[config.mk]
export PLATFORM = asap7
export DESIGN_NAME = ahb_sram
export DESIGN_NICKNAME = d
export VERILOG_FILES = /design/src/rtl/ahb_pkg.sv /design/src/rtl/ahb_sram_strobe.sv /design/src/rtl/ahb_sram.sv
export SDC_FILE = /design/constraint.sdc
export NUM_CORES = 2
export LEC_CHECK = 0
export BUFFER_PORTS_ARGS = -buffer_cell BUFx4_ASAP7_75t_R
export CAP_MARGIN = 20
export CELL_PAD_IN_SITES_DETAIL_PLACEMENT = 2
export CELL_PAD_IN_SITES_GLOBAL_PLACEMENT = 2
export CORE_ASPECT_RATIO = 0.5
export CORE_MARGIN = 1.2
export CORE_UTILIZATION = 37
export CORNER = TC
export CTS_CLUSTER_DIAMETER = 30
export DETAILED_ROUTE_END_ITERATION = 8
export PLACE_DENSITY = 0.79
export SYNTH_ARGS = -nofsm -noshare
export SYNTH_HDL_FRONTEND = slang
export SYNTH_SLANG_ARGS = --single-unit
[constraint.sdc]
# times in ps, capacitances in fF
create_clock -name HCLK -period 573 [get_ports HCLK]
set_input_delay 114.6 -clock HCLK [delete_from_list [all_inputs] [get_ports HCLK]]
set_output_delay 114.6 -clock HCLK [all_outputs]
set_load 2 [all_outputs]
[src/rtl/ahb_pkg.sv]
// Shared AHB encodings and the SRAM slave's FSM state type.
package ahb_pkg;

  typedef enum logic [1:0] {
    HTRANS_IDLE   = 2'b00,
    HTRANS_BUSY   = 2'b01,
    HTRANS_NONSEQ = 2'b10,
    HTRANS_SEQ    = 2'b11
  } htrans_e;

  localparam logic [2:0] HSIZE_BYTE  = 3'd0;
  localparam logic [2:0] HSIZE_HALF  = 3'd1;
  localparam logic [2:0] HSIZE_WORD  = 3'd2;
  localparam logic [2:0] HSIZE_DWORD = 3'd3;

  localparam logic HRESP_OKAY  = 1'b0;
  localparam logic HRESP_ERROR = 1'b1;

  typedef enum logic [1:0] {
    ST_IDLE,
    ST_WAIT,
    ST_ERR1,
    ST_ERR2
  } sram_state_e;

endpackage

[src/rtl/ahb_sram_strobe.sv]
// Byte-lane strobe and misalignment decode for one address phase.
module ahb_sram_strobe #(
  parameter int  DATA_W = 64,
  localparam int NB     = DATA_W / 8,
  localparam int LB     = $clog2(NB)
) (
  input  logic [2:0]    hsize,
  input  logic [LB-1:0] addr_lo,
  output logic [NB-1:0] mask,
  output logic          misalign
);

  logic [8:0] nbytes;

  always_comb begin
    nbytes   = 9'd1 << hsize;
    misalign = (32'(hsize) > LB) || ((9'(addr_lo) & (nbytes - 9'd1)) != 9'd0);
    mask     = '0;
    for (int i = 0; i < NB; i++)
      mask[i] = !misalign && (9'(i) >= 9'(addr_lo)) && (9'(i) < 9'(addr_lo) + nbytes);
  end

endmodule

[src/rtl/ahb_sram.sv]
// Clocked AHB SRAM slave: address/data pipeline, byte-lane writes,
// programmable wait states and a two-cycle ERROR response.
module ahb_sram
  import ahb_pkg::*;
#(
  parameter int          DATA_W      = 64,
  parameter int          RAM_BYTES   = 256,
  parameter logic [63:0] RAM_START   = 64'h1000,
  parameter int          WAIT_STATES = 0
) (
  input  logic              HCLK,
  input  logic              HRESET,
  input  logic              HSEL,
  input  logic [1:0]        HTRANS,
  input  logic              HWRITE,
  input  logic [2:0]        HSIZE,
  input  logic [63:0]       HADDR,
  input  logic [DATA_W-1:0] HWDATA,
  output logic [DATA_W-1:0] HRDATA,
  output logic              HREADYOUT,
  output logic              HRESP
);

  localparam int         NB    = DATA_W / 8;
  localparam int         LB    = $clog2(NB);
  localparam int         WORDS = RAM_BYTES / NB;
  localparam int         IW    = $clog2(WORDS);
  localparam logic [3:0] WS    = 4'(WAIT_STATES);

  sram_state_e       state_q, state_d;
  logic [3:0]        cnt_q, cnt_d;
  logic              write_q, write_d;
  logic [IW-1:0]     idx_q, idx_d;
  logic [NB-1:0]     mask_q, mask_d;
  logic [DATA_W-1:0] mem_q [WORDS];

  logic          accept, legal, misalign, commit;
  logic [NB-1:0] strb;
  logic [64:0]   end_addr;

  ahb_sram_strobe #(.DATA_W(DATA_W)) u_strobe (
    .hsize    (HSIZE),
    .addr_lo  (HADDR[LB-1:0]),
    .mask     (strb),
    .misalign (misalign)
  );

  // 65-bit end address so a transfer near 2^64 cannot wrap into range
  assign end_addr = {1'b0, HADDR} + (65'd1 << HSIZE);
  assign legal    = (HADDR >= RAM_START) && !misalign &&
                    (end_addr <= {1'b0, RAM_START} + 65'(RAM_BYTES));
  assign accept   = HSEL && HREADYOUT &&
                    (HTRANS == HTRANS_NONSEQ || HTRANS == HTRANS_SEQ);

  always_ff @(posedge HCLK) begin
    if (!HRESET) begin
      state_q <= ST_IDLE;
      cnt_q   <= '0;
      write_q <= 1'b0;
      idx_q   <= '0;
      mask_q  <= '0;
    end else begin
      state_q <= state_d;
      cnt_q   <= cnt_d;
      write_q <= write_d;
      idx_q   <= idx_d;
      mask_q  <= mask_d;
    end
  end

  always_comb begin
    state_d = state_q;
    cnt_d   = cnt_q;
    write_d = write_q;
    idx_d   = idx_q;
    mask_d  = mask_q;
    commit  = 1'b0;
    case (state_q)
      ST_WAIT: begin
        if (cnt_q != 4'd0) cnt_d = cnt_q - 4'd1;
        else begin
          commit  = write_q;
          state_d = ST_IDLE;
        end
      end
      ST_ERR1: state_d = ST_ERR2;
      ST_ERR2: state_d = ST_IDLE;
      default: ;
    endcase
    // A completing cycle may also take the next address phase
    if (accept) begin
      write_d = HWRITE;
      idx_d   = IW'((HADDR - RAM_START) >> LB);
      mask_d  = strb;
      state_d = legal ? ST_WAIT : ST_ERR1;
      cnt_d   = legal ? WS : 4'd0;
    end
  end

  always_comb begin
    HREADYOUT = 1'b1;
    HRESP     = HRESP_OKAY;
    HRDATA    = '0;
    case (state_q)
      ST_WAIT: begin
        HREADYOUT = (cnt_q == 4'd0);
        if (!write_q) HRDATA = mem_q[idx_q];
      end
      ST_ERR1: begin
        HREADYOUT = 1'b0;
        HRESP     = HRESP_ERROR;
      end
      ST_ERR2: HRESP = HRESP_ERROR;
      default: ;
    endcase
  end

  always_ff @(posedge HCLK) begin
    if (!HRESET) begin
      for (int w = 0; w < WORDS; w++) mem_q[w] <= '0;
    end else if (commit) begin
      for (int i = 0; i < NB; i++)
        if (mask_q[i]) mem_q[idx_q][i*8 +: 8] <= HWDATA[i*8 +: 8];
    end
  end

endmodule

==> results by group <==
Power
  – Pleak: 1746 nW
  – Peak supply drop: approximately 0.0037 V
  – Pwr per Cell Area: 5828 nW/um2

Timing
  – Final WS setup: -92.99 ps
  – Slew headroom: -19.09%
  – Final setup fails: 64
  – Worst Skew: around 19 ps
  – Slew Viols, Final: 71
  – Tcrit/Tclk final: 116.2%
  – Tmin final: 666.0 ps
  – Final hold violation count: 0
  – Unrepaired setup endpoints after global routing: true
  – Worst slew pin tran: 381.1 ps
  – Max Fclk: 1502 MHz

Worst setup path
  – Top fanout value on the critical path: 64
  – CP cell instances: BUFx3 -> BUFx12f -> BUFx16f -> OA211x2 -> OA21x2 -> AO21x1 -> AO21x1 -> AO21x1 -> AND2x2 -> BUFx4
  – Crit-path most repeated cell: AO21x1
  – CP max stage delay: 83 ps
  – Setup crit start kind: flop
  – R2r endpoint: mem_q[1][10]
  – R2r setup slk: 74 ps
  – Critical Path Sink Type: output pin
  – Cell depth of the worst flop-to-flop path: 9
  – CP arrival: between 500 and 600 ps
  – Setup Crit Path Kind: reg2out
  – Crit path max-delay cell type: OA211x2
  – Worst r2r src: write_q
  – Worst EP required: 458 ps
  – Critical path endpoint: HRDATA[23]
  – Stages on the worst setup path: 10
  – Critical path buffer and inverter count: 4
  – CP top delay family: compound AO/OA/AOI/OAI gates

Floorplan
  – Die width: 93.26 um
  – Core Area: 4093 um2
  – Die H: 47.83 um
  – # IOs: 203
  – Row count: 167
  – Die Area: 4461 um2
  – Starting Density: roughly 37%

Cells and area
  – Nets: 13310
  – Layout Area Growth over Synthesis: 7.111%
  – Share of layout cells above drive strength 1: between 10% and 20%
  – Fill count: 24910
  – Design Area, Final: 1636 um2
  – Reg area: slightly above 600 um2
  – Area of the multi-input gates: 760.1 um2
  – Ant diodes: 0

Place
  – Port Buf Inserts: 201
  – Area after DPL: 1527 um2
  – Detail Placement HPWL: between 30000 and 40000 um
  – Pre-CTS setup slack: -28.61 ps
  – GP Congestion: 0.5723

Route
  – WL M4: 5466 um
  – WL M3: 24340 um
  – Final Routed Wirelength: 50740 um
  – First DRT Iteration DRCs: 3062
  – DRC Markers: 0
  – Vias per cell: 8.940
  – WL/cell: roughly 3.7 um
  – Top layer in use: M5
  – Post-DRT Antenna Nets: 0
  – Wl on M2: approximately 20000 um
  – Vias after detailed routing: 123800
  – DRT Pass-1 Iters: 4

Synthesis
  – Syn nets: ~14000
  – Synth Register Bits: 2073
  – Syn avg cell area: roughly 0.11 um2
  – Yosys cell types: 48
  – Synth Instances: about 13000
  – Synth Warn #: 1
  – Seq/Total Area, Yosys: 39.58%
  – Post-synth top area share: 39.58%
  – Syn Std Cell Area: 1527 um2
  – Dominant cell type by area after synthesis: DFFHQNx1
  – Largest cells by area after synthesis: DFFHQNx1 40%, AO21x1 14%, AND3x1 13%

Run status
  – Status: complete, but fails checks
  – Failing checks: max-slew violations, negative setup slack

Global route
  – Total GRT Usage: 12.81%
  – Number of global-route vias before repair: 111700
  – Largest net degree at the start of global routing: 153
  – Grt ovf: 0
  – Global-route wire length before repair: around 71000 um

Clocking
  – CTS Buffer Depth: 3
  – CTS tree: done
  – Root Buffer: BUFx24
  – TritonCTS Sinks: 2073
  – TritonCTS Buffers: 107
  – Clock Pin Slew Worst Setup and Hold Paths: 18 ps
  – Worst-skew pair later-pin latency: 121 ps
  – H-tree depth: 3

Flow run
  – Max-Cap Viols: 0

Worst hold path
  – Hold Path Class: in2reg
==> worst min-delay path by stage <==
stage,cells after the start,slack [ps],startpoint,end
4_1_cts,3,5,HADDR[2],mask_q[5]
2_1_floorplan,2,62,cnt_q[3],cnt_q[3]
3_3_place_gp,1,53,mask_q[1],mask_q[1]
6_report,3,43,HADDR[2],mask_q[5]
5_1_grt,3,26,HADDR[2],mask_q[5]
3_5_place_dp,1,54,mask_q[1],mask_q[1]
==> area by class of cell <==
class | count | area share [%]
multi-input cells | 8197 | 46.47
flip-flops and latches | 2073 | 36.96
repair buffers | 685 | 5.983
inverters | 2109 | 5.664
clock buffers | 179 | 3.784
well taps | 587 | 1.046
clock inverters | 18 | 0.09625
==> power by group <==
part	switching, mW	internal [mW]
combinational	0.703	0.519
clock	1.60	2.42
sequential	0.00683	4.28
total	2.31	7.22
==> timing repair <==
action	CTS	global route
hold buffers	1	0
setup buffers	54	47
resized for setup	354	188
endpoints found under the setup margin	64	64
endpoints found under the hold margin	1	0
pin swaps	104	132
cloned	46	38
==> cell families after synthesis <==
family / count (synthesis) / share of synthesized area, %
AND/OR/NAND/NOR: 4435 / 25.61
AO/OA/AOI/OAI: 3725 / 23.59
buffers and inverters: 3102 / 10.83
flip-flops: 2073 / 39.58
XOR/XNOR: 36 / 0.3780
adder cells (fa/ha/maj): 1 / 0.01336
==> flip-flops by register name, summed over array words and instances, names as in the netlist, named ones only <==
register,count
state_q,2
mask_q,8
cnt_q,4
idx_q,5
write_q,1
mem_q,2048
==> cells in the mapped netlist (all sizes together) <==
cell	count
AND3	2275
NAND2	1040
AOI22	3
INV	2109
OA222	1
OR2	21
NAND3	3
OR4	13
OAI21	65
OR5	8
XNOR2	32
DFFHQN	2073
AO22	4
NOR3	4
BUF	993
OA211	779
AO21	2491
OAI22	9
NOR2	189
AO31	1
OA21	278
FA	1
XOR2	4
AOI21	34
AND4	56
AO221	45
OA22	1
AOI211	8
AND2	320
OA33	1
AND5	28
OR3	478
AO32	5
==> worst reg2reg max path: stages (launching register included) <==
cell	delay, ps
DFFHQNx1	55
INVx1	34
AND3x1	29
NAND2x1	66
BUFx3	80
NOR2x1	33
BUFx3	45
NAND2x1	80
AND3x1	37
AO21x1	17
==> through the flow <==
| step | total power [mW] | utilization, % | instances | setup TNS, ps | hold WS [ps] |
|---|---|---|---|---|---|
| after floorplan | 5.271 | - | 13370 | -18.44 | 62.28 |
| after global placement | 5.509 | 37.32 | 13470 | -37.63 | 53.49 |
| after global routing | 9.680 | 39.97 | 13850 | -5781 | 26.29 |
| final | 9.534 | 39.97 | 13850 | -4073 | 42.57 |
| after detailed placement | 5.513 | 37.32 | 13470 | -42.80 | 53.90 |
| after CTS | 9.473 | 39.54 | 13770 | -5146 | 4.931 |
==> metal layers <==
metal | up-vias | global-route usage (%)
M1 | 44340 | -
M2 | 72070 | 31.07
M3 | 6915 | 26.22
M4 | 476 | 3.102
M5 | 0 | 1.717
M6 | 0 | 0
M7 | - | 0
==> cell usage in the layout (no fill, tap or decap), drive strengths merged <==
cell	instances
NOR3	4
OR4	13
AO22	4
AOI22	3
AO21	2491
OAI21	65
AO32	5
OA21	278
OR2	21
NAND3	3
INV	2127
AND2	320
XOR2	4
AO31	1
FA	1
OR5	8
OR3	478
AND3	2275
OAI22	9
AND5	28
DFFHQN	2073
AO221	45
AOI21	34
OA33	1
OA22	1
BUF	864
OA222	1
XNOR2	32
NOR2	189
AND4	56
OA211	779
NAND2	1040
AOI211	8
(Power assumes the default switching activity.)
